### src/rtl/ysyx_22050854_mdu_pkg.sv
// ysyx_22050854_mdu_pkg
// Shared definitions for the iterative RV64M multiply/divide unit:
//   - MULctr operation codes as produced by the decode stage
//   - FSM state enum {IDLE, CALC, FIX, DONE}
//   - iteration counts for doubleword (64) and word (32) operations
//   - small helpers for sign extension and multiply result selection
package ysyx_22050854_mdu_pkg;

    localparam int MDU_XLEN = 64;

    localparam logic [3:0] OP_MULH   = 4'b0001;
    localparam logic [3:0] OP_MULHSU = 4'b0010;
    localparam logic [3:0] OP_MULHU  = 4'b0011;
    localparam logic [3:0] OP_DIV    = 4'b0100;
    localparam logic [3:0] OP_DIVU   = 4'b0101;
    localparam logic [3:0] OP_REM    = 4'b0110;
    localparam logic [3:0] OP_REMU   = 4'b0111;
    localparam logic [3:0] OP_MULW   = 4'b1000;
    localparam logic [3:0] OP_MUL    = 4'b1001;
    localparam logic [3:0] OP_DIVW   = 4'b1100;
    localparam logic [3:0] OP_DIVUW  = 4'b1101;
    localparam logic [3:0] OP_REMW   = 4'b1110;
    localparam logic [3:0] OP_REMUW  = 4'b1111;

    localparam logic [6:0] ITER_DWORD = 7'd64;
    localparam logic [6:0] ITER_WORD  = 7'd32;

    typedef enum logic [1:0] {
        IDLE,
        CALC,
        FIX,
        DONE
    } state_t;

    function automatic logic [63:0] sext32(input logic [31:0] v);
        return {{32{v[31]}}, v};
    endfunction

    // Pick the architectural result out of a (sign-corrected) 128-bit product.
    function automatic logic [63:0] mul_select(input logic [3:0] op, input logic [127:0] p);
        logic [63:0] r;
        case (op)
            OP_MULH, OP_MULHSU, OP_MULHU: r = p[127:64];
            OP_MULW:                      r = sext32(p[31:0]);
            default:                      r = p[63:0];
        endcase
        return r;
    endfunction

endpackage

### src/rtl/ysyx_22050854_div_iter.sv
// ysyx_22050854_div_iter
// One combinational restoring-division step.
//   rem          in   current partial remainder (always < divisor)
//   dividend_bit in   next dividend bit, MSB first
//   divisor      in   divisor magnitude
//   rem_next     out  partial remainder after this step
//   q_bit        out  quotient bit produced by this step
module ysyx_22050854_div_iter
    import ysyx_22050854_mdu_pkg::*;
(
    input  logic [MDU_XLEN-1:0] rem,
    input  logic                dividend_bit,
    input  logic [MDU_XLEN-1:0] divisor,
    output logic [MDU_XLEN-1:0] rem_next,
    output logic                q_bit
);

    logic [MDU_XLEN:0] shifted;
    logic [MDU_XLEN:0] diff;

    // One extra bit: the shifted remainder can reach 2*divisor-1, which
    // overflows 64 bits when the divisor is large.
    assign shifted  = {rem, dividend_bit};
    assign diff     = shifted - {1'b0, divisor};
    assign q_bit    = ~diff[MDU_XLEN];
    assign rem_next = q_bit ? diff[MDU_XLEN-1:0] : shifted[MDU_XLEN-1:0];

endmodule

### src/rtl/ysyx_22050854_mdu.sv
// ysyx_22050854_mdu
// Iterative RV64M multiply/divide unit (1 bit per cycle shift-add multiply,
// restoring divide). Special cases (divide by zero, signed overflow, unused
// codes) finish through IDLE->FIX->DONE.
// Ports:
//   clk, rst_n (async active-low), flush (sync cancel)
//   in_valid/in_ready, mul_ctr[3:0], src1/src2 : request side
//   out_valid/out_ready, result                : response side
//   busy                                       : high whenever not IDLE
// Build option: define YSYX_22050854_MDU_FAST_MUL_EN to compute every multiply
// with a single-cycle product on the special path.
module ysyx_22050854_mdu #(
    parameter int XLEN = 64
) (
    input  logic            clk,
    input  logic            rst_n,
    input  logic            flush,
    input  logic            in_valid,
    output logic            in_ready,
    input  logic [3:0]      mul_ctr,
    input  logic [XLEN-1:0] src1,
    input  logic [XLEN-1:0] src2,
    output logic            out_valid,
    input  logic            out_ready,
    output logic [XLEN-1:0] result,
    output logic            busy
);
    import ysyx_22050854_mdu_pkg::*;

    state_t state_reg, state_next;

    // Request decode (combinational, from the live inputs)
    logic            op_div, op_mul, op_inval, op_word, sgn_a, sgn_b;
    logic [XLEN-1:0] a_ext, b_ext, a_mag, b_mag, spec_val, fast_val;
    logic            neg_a, neg_b, div_zero, div_ovf, special, accept;

    // Latched operation and datapath
    logic [6:0]        cnt_reg;
    logic [3:0]        op_reg;
    logic              word_reg, div_reg, special_reg, neg_q_reg, neg_r_reg;
    logic [XLEN-1:0]   spec_val_reg, result_reg;
    logic [2*XLEN-1:0] acc_reg, mcand_reg;
    logic [XLEN-1:0]   mplier_reg, rem_reg, dvd_reg, quot_reg, divisor_reg;
    logic [XLEN-1:0]   rem_next, fix_val, q_fix, r_fix, div_sel;
    logic [2*XLEN-1:0] prod_fix;
    logic              q_bit;

`ifdef YSYX_22050854_MDU_FAST_MUL_EN
    localparam logic FAST_MUL = 1'b1;
    logic [2*XLEN-1:0] fast_prod, fast_signed;
    assign fast_prod   = {{XLEN{1'b0}}, a_mag} * {{XLEN{1'b0}}, b_mag};
    assign fast_signed = (neg_a ^ neg_b) ? -fast_prod : fast_prod;
    assign fast_val    = mul_select(mul_ctr, fast_signed);
`else
    localparam logic FAST_MUL = 1'b0;
    assign fast_val = '0;
`endif

    always_comb begin
        op_div   = mul_ctr[2];
        op_mul   = mul_ctr inside {OP_MULH, OP_MULHSU, OP_MULHU, OP_MULW, OP_MUL};
        op_inval = !op_div && !op_mul;
        op_word  = mul_ctr[3] && (mul_ctr[2] || mul_ctr == OP_MULW);
        sgn_a    = mul_ctr inside {OP_MULH, OP_MULHSU, OP_DIV, OP_REM, OP_DIVW, OP_REMW};
        sgn_b    = mul_ctr inside {OP_MULH, OP_DIV, OP_REM, OP_DIVW, OP_REMW};

        a_ext = src1;
        b_ext = src2;
        if (op_word) begin
            a_ext = sgn_a ? sext32(src1[31:0]) : {32'b0, src1[31:0]};
            b_ext = sgn_b ? sext32(src2[31:0]) : {32'b0, src2[31:0]};
        end
        neg_a = sgn_a & a_ext[XLEN-1];
        neg_b = sgn_b & b_ext[XLEN-1];
        a_mag = neg_a ? -a_ext : a_ext;
        b_mag = neg_b ? -b_ext : b_ext;

        div_zero = op_div && (b_ext == '0);
        // Only signed divides (which are exactly the divides with sgn_b) can overflow.
        div_ovf  = op_div && sgn_b && (b_ext == '1) &&
                   (a_ext == (op_word ? 64'hFFFF_FFFF_8000_0000 : 64'h8000_0000_0000_0000));
        special  = op_inval || div_zero || div_ovf || (FAST_MUL && op_mul);

        spec_val = '0;
        if (div_zero)
            spec_val = mul_ctr[1] ? (op_word ? sext32(src1[31:0]) : src1) : '1;
        else if (div_ovf)
            spec_val = mul_ctr[1] ? '0 : a_ext;
        else if (op_mul)
            spec_val = fast_val;
    end

    assign accept = (state_reg == IDLE) && in_valid && !flush;

    // Next state
    always_comb begin
        state_next = state_reg;
        case (state_reg)
            IDLE: if (accept) state_next = special ? FIX : CALC;
            CALC: if (cnt_reg == 7'd1) state_next = FIX;
            FIX:  state_next = DONE;
            DONE: if (out_ready) state_next = IDLE;
            default: state_next = IDLE;
        endcase
        if (flush) state_next = IDLE;
    end

    always_ff @(posedge clk or negedge rst_n) begin
        if (!rst_n) state_reg <= IDLE;
        else        state_reg <= state_next;
    end

    ysyx_22050854_div_iter u_div_iter (
        .rem          (rem_reg),
        .dividend_bit (dvd_reg[XLEN-1]),
        .divisor      (divisor_reg),
        .rem_next     (rem_next),
        .q_bit        (q_bit)
    );

    // Sign correction and result selection for the FIX state
    always_comb begin
        prod_fix = neg_q_reg ? -acc_reg : acc_reg;
        q_fix    = neg_q_reg ? -quot_reg : quot_reg;
        r_fix    = neg_r_reg ? -rem_reg : rem_reg;
        div_sel  = op_reg[1] ? r_fix : q_fix;
        if (special_reg)
            fix_val = spec_val_reg;
        else if (div_reg)
            fix_val = word_reg ? sext32(div_sel[31:0]) : div_sel;
        else
            fix_val = mul_select(op_reg, prod_fix);
    end

    always_ff @(posedge clk or negedge rst_n) begin
        if (!rst_n) begin
            cnt_reg      <= '0;
            op_reg       <= '0;
            word_reg     <= 1'b0;
            div_reg      <= 1'b0;
            special_reg  <= 1'b0;
            neg_q_reg    <= 1'b0;
            neg_r_reg    <= 1'b0;
            spec_val_reg <= '0;
            acc_reg      <= '0;
            mcand_reg    <= '0;
            mplier_reg   <= '0;
            rem_reg      <= '0;
            dvd_reg      <= '0;
            quot_reg     <= '0;
            divisor_reg  <= '0;
            result_reg   <= '0;
        end else if (accept) begin
            cnt_reg      <= op_word ? ITER_WORD : ITER_DWORD;
            op_reg       <= mul_ctr;
            word_reg     <= op_word;
            div_reg      <= op_div;
            special_reg  <= special;
            neg_q_reg    <= neg_a ^ neg_b;
            neg_r_reg    <= neg_a;
            spec_val_reg <= spec_val;
            acc_reg      <= '0;
            mcand_reg    <= {{XLEN{1'b0}}, a_mag};
            mplier_reg   <= b_mag;
            rem_reg      <= '0;
            // Word dividends are pre-aligned so their MSB is consumed first.
            dvd_reg      <= op_word ? {a_mag[31:0], 32'b0} : a_mag;
            quot_reg     <= '0;
            divisor_reg  <= b_mag;
        end else if (state_reg == CALC) begin
            cnt_reg <= cnt_reg - 7'd1;
            if (div_reg) begin
                rem_reg  <= rem_next;
                quot_reg <= {quot_reg[XLEN-2:0], q_bit};
                dvd_reg  <= {dvd_reg[XLEN-2:0], 1'b0};
            end else begin
                if (mplier_reg[0]) acc_reg <= acc_reg + mcand_reg;
                mcand_reg  <= {mcand_reg[2*XLEN-2:0], 1'b0};
                mplier_reg <= {1'b0, mplier_reg[XLEN-1:1]};
            end
        end else if (state_reg == FIX && !flush) begin
            result_reg <= fix_val;
        end
    end

    assign in_ready  = (state_reg == IDLE);
    assign out_valid = (state_reg == DONE);
    assign busy      = (state_reg != IDLE);
    assign result    = result_reg;

endmodule

### config.mk
export PLATFORM = ihp-sg13g2
export DESIGN_NAME = ysyx_22050854_mdu
export DESIGN_NICKNAME = d
export VERILOG_FILES = /design/src/rtl/ysyx_22050854_mdu_pkg.sv /design/src/rtl/ysyx_22050854_div_iter.sv /design/src/rtl/ysyx_22050854_mdu.sv
export SDC_FILE = /design/constraint.sdc
export NUM_CORES = 2
export LEC_CHECK = 0
export BUFFER_PORTS_ARGS = -buffer_cell sg13g2_buf_2
export CORE_UTILIZATION = 35
export CTS_CLUSTER_SIZE = 8
export DETAILED_ROUTE_END_ITERATION = 6
export GPL_TIMING_DRIVEN = 0
export RECOVER_POWER = 25
export SLEW_MARGIN = 15
export SYNTH_ARGS = -nofsm -noshare
export SYNTH_HDL_FRONTEND = slang
export SYNTH_HIERARCHICAL = 1
export SYNTH_SLANG_ARGS = --single-unit
export TNS_END_PERCENT = 50
### constraint.sdc
create_clock -name clk -period 3.8 [get_ports clk]
set_input_delay 0.76 -clock clk [delete_from_list [all_inputs] [get_ports clk]]
set_output_delay 0.76 -clock clk [all_outputs]
set_load 0.03 [all_outputs]
# --- Word level (Yosys, flattened, before mapping) ---
# Index checks and enable logic that the tools add are counted.
# Widths: inputs -> output; s select.
word_totals:
  ff_bits: 722
  word_cells: 134
classes:
  n_addsub: 8
  n_eq_ne: 23
  mux: 50
  bitwise_logic: 6
  reduce_logical: 30
op_table:
  columns: ["cell", "n"]
  rows:
  - ["$mux 64", 31]
  - ["$mux 128", 8]
  - ["$neg 64->64", 4]
  - ["$add 128x128->128", 1]
  - ["$neg 128->128", 1]
  - ["$pmux 64 s2", 1]
  - ["$sub 65x64->65", 1]
  - ["$eq 64x64->1", 1]
  - ["$eq 64x64->1 const B", 1]
  - ["$logic_not 64->1", 1]
  - ["$mux 63", 1]
  - ["$mux 7", 3]
  - ["$eq 4x4->1 const B", 5]
  - ["$eq 4x2->1 const B", 4]
  - ["$mux 2", 5]
  - ["$reduce_bool 5->1", 2]
  - ["$logic_and 1x1->1", 9]
  - ["$reduce_and 3->1", 3]
  - ["$eq 4x1->1 const B", 2]
  - ["$eq 4x3->1 const B", 2]
  - ["$pmux 2 s4", 1]
  - ["$reduce_bool 2->1", 4]
  - ["$eq 7x1->1 const B", 1]
  - ["$sub 7x1->7 const B", 1]
  - ["14 further kinds", 24]

# --- Logic depth before layout (Yosys ltp) ---
logic_depth:
  word_depth: 12
  ltp_mapped: 26

# --- Hierarchy ---
# The synthesis kept the hierarchy.
modules_own_cells:
  columns: ["mod", "instances", "cells_each", "area_each_um2", "seq_area_each_um2"]
  rows:
  - ["ysyx_22050854_mdu", 1, 7150, 95370.0, 35320.9]
  - ["ysyx_22050854_div_iter", 1, 893, 9055.5, 0.0]

# --- Worst setup path before layout ---
# OpenSTA, ideal clock, no wires.
synth_path:
  path_kind: "input -> register"
  from: "input port src1[1]"
  to: "register dvd_reg[59]"
  setup_time_ns: 0.128
  arrival_ns: 3.469
  required_time_ns: 3.672
  setup_slack_ns: 0.202
  cell_stages: 26
  n_path_buf: 9
  path_cell_list: "buf_2 nor4_1 nand3_1 buf_1 or4_1 buf_4 nor4_2 nand4_1 buf_2 or4_1 buf_2 or3_1 or2_1 buf_1 or3_1 buf_2 or2_1 buf_4 or2_1 buf_1 a21oi_2 a21oi_1 xnor2_1 nand2_1 nand3_1 o21ai_1"
synth_via:
  elab_chain_cells: 6
synth_rtl:
  columns: ["item", "line", "source"]
  rows:
  - ["start, declared", "ysyx_22050854_mdu.sv:21", "input logic [XLEN-1:0] src1,"]
  - ["$mux 64", "ysyx_22050854_mdu.sv:70", "a_ext = sgn_a ? sext32(src1[31:0]) : {32'b0, src1[31:0]};"]
  - ["$mux 64 *", "ysyx_22050854_mdu.sv:69", "if (op_word) begin"]
  - ["$neg 64->64 *", "ysyx_22050854_mdu.sv:75", "a_mag = neg_a ? -a_ext : a_ext;"]
  - ["$mux 64 *", "ysyx_22050854_mdu.sv:75", null]
  - ["$mux 64 *", "ysyx_22050854_mdu.sv:167", "dvd_reg <= op_word ? {a_mag[31:0], 32'b0} : a_mag;"]
  - ["$mux 64 *", "ysyx_22050854_mdu.sv:153", "end else if (accept) begin"]
  - ["end signal, assigned", "ysyx_22050854_mdu.sv:167", null]
  - ["end signal, assigned", "ysyx_22050854_mdu.sv:175", "dvd_reg <= {dvd_reg[XLEN-2:0], 1'b0};"]
  - ["end, declared", "ysyx_22050854_mdu.sv:43", "logic [XLEN-1:0] mplier_reg, rem_reg, dvd_reg, quot_reg, divisor_reg;"]
# Mark *: on every way between the ends. The rest lies on a longest branch, timed or not.
# A chain may end at the register's enable or synchronous reset.

# --- Final worst setup path ---
layout_path:
  from: "register rem_reg[1]"
  to: "register result_reg[47] (netlist: result[47])"
layout_via:
  elab_chain_cells: 6
layout_rtl:
  columns: ["item", "line", "source"]
  rows:
  - ["start, declared", "ysyx_22050854_mdu.sv:43", null]
  - ["start signal, assigned", "ysyx_22050854_mdu.sv:173", "rem_reg <= rem_next;"]
  - ["$neg 64->64", "ysyx_22050854_mdu.sv:125", "r_fix = neg_r_reg ? -rem_reg : rem_reg;"]
  - ["$mux 64", "ysyx_22050854_mdu.sv:125", null]
  - ["$mux 64", "ysyx_22050854_mdu.sv:126", "div_sel = op_reg[1] ? r_fix : q_fix;"]
  - ["$mux 64", "ysyx_22050854_mdu.sv:130", "fix_val = word_reg ? sext32(div_sel[31:0]) : div_sel;"]
  - ["$mux 64", "ysyx_22050854_mdu.sv:129", "else if (div_reg)"]
  - ["$mux 64", "ysyx_22050854_mdu.sv:127", "if (special_reg)"]
  - ["end signal, assigned", "ysyx_22050854_mdu.sv:182", "result_reg <= fix_val;"]
  - ["end, declared", "ysyx_22050854_mdu.sv:41", "logic [XLEN-1:0] spec_val_reg, result_reg;"]
# No other way between the ends.

==> run_results.csv <==
group,metric,value,unit
run_status,run_status,"finished with violations",
run_status,violations,"max-fanout violations",
drt,dr_wl_metal4,49.5,mm
timing,finalCritPeriodShare,0.981,
timing,grt_setup_unrepaired,"true",
cts,clkSinkCount,721,
drt,drc,0,
cts,root_buffer,"buf_16",
synth,synth_top_area_cell,"dfrbpq_1",
timing,relSlewSlack,0.765,
place,gp_congestion,0.753,
synth,synthTopCellsByCount,"o21ai_1 (960), buf_1 (933), nand2_1 (771)",
drt,dr.pass1.iters,6,
synth,synth_top_area_frac,0.338,
finish,drive_above_1_share,0.0475,
synth,synth_comb_area_leader,"simple AND/OR/NAND/NOR gates",
synth,ys_types,37,
timing,hold_violations,0,
place,numPortBuffers,121,
setup_path,cp-end-kind,"flip-flop",
synth,synth_area,0.104,mm2
grt,gr-total-overflow,0,
synth,synth_compound_area_frac,0.216,
floorplanning,ios,204,
grt,grt_antenna_before_repair,13,
setup_path,crit_type,"flip-flop to flip-flop",
drt,route.metal3.wl,158,mm
setup_path,crit_required,4.07,ns
timing,fin_worst_skew,0.0432,ns
min_path,hold_class,"flip-flop to flip-flop",
floorplanning,core,0.297,mm2
synth,yosysSeqAreaShare,0.338,
setup_path,path_max_fanout,8,
setup_path,critPathArrivalTime,3.99,ns
finish,utilization,0.389,
cts,numCtsBuffers,108,
drt,drtIter0Drc,7256,
power,vdd_drop_max,19100,uV
synth,synth.area.mux_share,0.0162,
cts,htreeDepth,4,
cts,clk_pin_slew_worst_paths,0.02,ns
grt,grt_max_degree,17,
timing,tns,0,ns
synth,ys.flop_type,"dfrbpq_1",
grt,grt.total_usage,0.132,
setup_path,start_kind,"flip-flop",
floorplanning,start_util,0.352,
finish,nFillCells,19100,
synth,synth-simple-area-share,0.223,
drt,routed_wl,357,mm
timing,setup_viol,0,
drt,wl_metal2,144,mm
synth,synthMostInstantiatedCell,"o21ai_1",
drt,vias,63800,
synth,yosys_warnings,4,
floorplanning,fp.dieH,581,um
synth,synthTopCellsByArea,"dfrbpq_1 (34%), o21ai_1 (8.3%), xnor2_1 (7.1%)",
floorplanning,row_count,144,
cts,insertion_delay,0.40,ns
cts,tritoncts,"done",
drt,via_per_inst,7.15,
timing,fmax,0.268,GHz
floorplanning,num_tap_cells,0,
timing,worstMarginPinSlew,0.588,ns
setup_path,reg2reg_slack,0.07,ns
synth,syn-num-nets,8180,
place,place_hpwl,301,mm
synth,synth_xor_area_frac,0.101,
synth,synth-seq-cells,721,
finish,syn_to_final_growth,10.7,%
synth,syn_inst,8043,
drt,wire_per_inst,39.9,um
power,power_density,288,mW/mm2
synth,synth.avg_cell_area,13.0,um2
floorplanning,dieArea,0.338,mm2
timing,slew_violations,0,
timing,layout_min_cycle_time,3.73,ns
flow_run,drv_cap,0,
cts,clk_path_buf_depth,3,
timing,drv_fanout,2,
power,p_leak,11.8,uW
finish,finalNetCount,9059,
grt,grt_pass1_wl,495,mm
floorplanning,die_w,581,um
drt,antenna_left,0,
grt,first_global_vias,59200,
-- logic make-up after synthesis --
| family | count (synthesis) |
|---|---|
| buffers and inverters | 1581 |
| and+or+nand+nor | 2663 |
| DFF | 721 |
| muxes | 93 |
| AOI/OAI and AO/OA | 2260 |
| xor gates and xnor gates | 725 |
-- metal layers --
| metal | part of all wire | track usage | up-vias |
|---|---|---|---|
| Metal5 | 0.015 | 0.00385 | - |
| Metal4 | 0.14 | 0.0358 | 370 |
| Metal3 | 0.44 | 0.213 | 4181 |
| Metal2 | 0.40 | 0.282 | 30100 |
| Metal1 | - | - | 29200 |
-- final cells by class --
class | instances | area, um2 | share of cell area
Inverter | 552 | 3000 | 0.0260
Multi-Input combinational cell | 5741 | 58200 | 0.503
Antenna cell | 7 | 38.1 | 0.000329
Sequential cell | 721 | 35300 | 0.305
Clock buffer | 114 | 5170 | 0.0447
Timing Repair Buffer | 769 | 5810 | 0.0502
Buffer | 1029 | 8120 | 0.0702
Clock inverter | 1 | 7.26 | 0.0000627
-- path summary, 6_finish.rpt --
check	from	to	cells after the start
hold / removal	result[39]	result[39]	2
min in group asynchronous	rst_n	acc_reg[30]	3
setup / recovery	rem_reg[1]	result[47]	25
max in group asynchronous	rst_n	mplier_reg[49]	8
hold reg to reg	result[39]	result[39]	2
setup reg to reg	rem_reg[1]	result[47]	25
-- cell usage in the layout (no fill, tap or decap), drive strengths merged --
cell type	synthesis	final
nand3b	74	74
nand3	154	154
inv	552	553
nand2	816	816
and3	61	61
and4	12	12
nand2b	136	136
o21ai	960	960
a21oi	672	672
nor4	77	77
and2	135	135
nor2b	137	137
xnor2	513	513
xor2	212	212
antennanp	0	7
a22oi	300	300
or3	57	57
nand4	58	58
a21o	170	170
or2	179	179
mux2	93	93
nor3	212	212
a221oi	158	158
nor2	521	521
buf	1029	1912
dfrbpq	721	721
or4	34	34
-- power by group --
group / total, uW / switching [uW] / internal [uW]
clock network: 6840 / 2480 / 4360
logic: 12800 / 8650 / 4110
registers: 13600 / 819 / 12800
-- metrics by stage --
stage / setup WS (ns) / instance area (um2) / instances / hold slack [ns] / power [uW]
floorplan: 0.202 / 104000 / 8043 / 0.260 / 20900
detailed placement: -0.556 / 110000 / 8771 / 0.279 / 25800
global route: -0.0673 / 116000 / 8931 / 0.249 / 34300
finish: 0.0721 / 116000 / 8934 / 0.286 / 33300
CTS: 0.00670 / 115000 / 8891 / 0.287 / 32600
global placement: -6.72 / 106000 / 8164 / 0.274 / 25200
-- critical path: stages, from the launching register on --
cell and delay [ns]:
dfrbpq_2 0.21, buf_2 0.11, nor4_2 0.18, nand4_1 0.13
buf_2 0.12, or4_1 0.19, buf_1 0.09, nor4_2 0.17
nand3b_1 0.12, buf_2 0.10, nand3b_1 0.12, or2_1 0.13
buf_2 0.08, buf_4 0.09, or3_1 0.14, buf_1 0.08
or3_1 0.13, buf_1 0.12, or2_1 0.12, buf_1 0.10
o21ai_1 0.13, xnor2_1 0.12, a221oi_1 0.50, nor3_1 0.14
a21oi_2 0.13, o21ai_1 0.07
-- what timing repair did --
action	in CTS	in global routing
pin swaps	7	37
hold buffers	0	0
resized for setup	3	52
setup buffers	5	36
setup endpoints to repair	82	141
No activity file was read; power rests on OpenSTA's default activity.
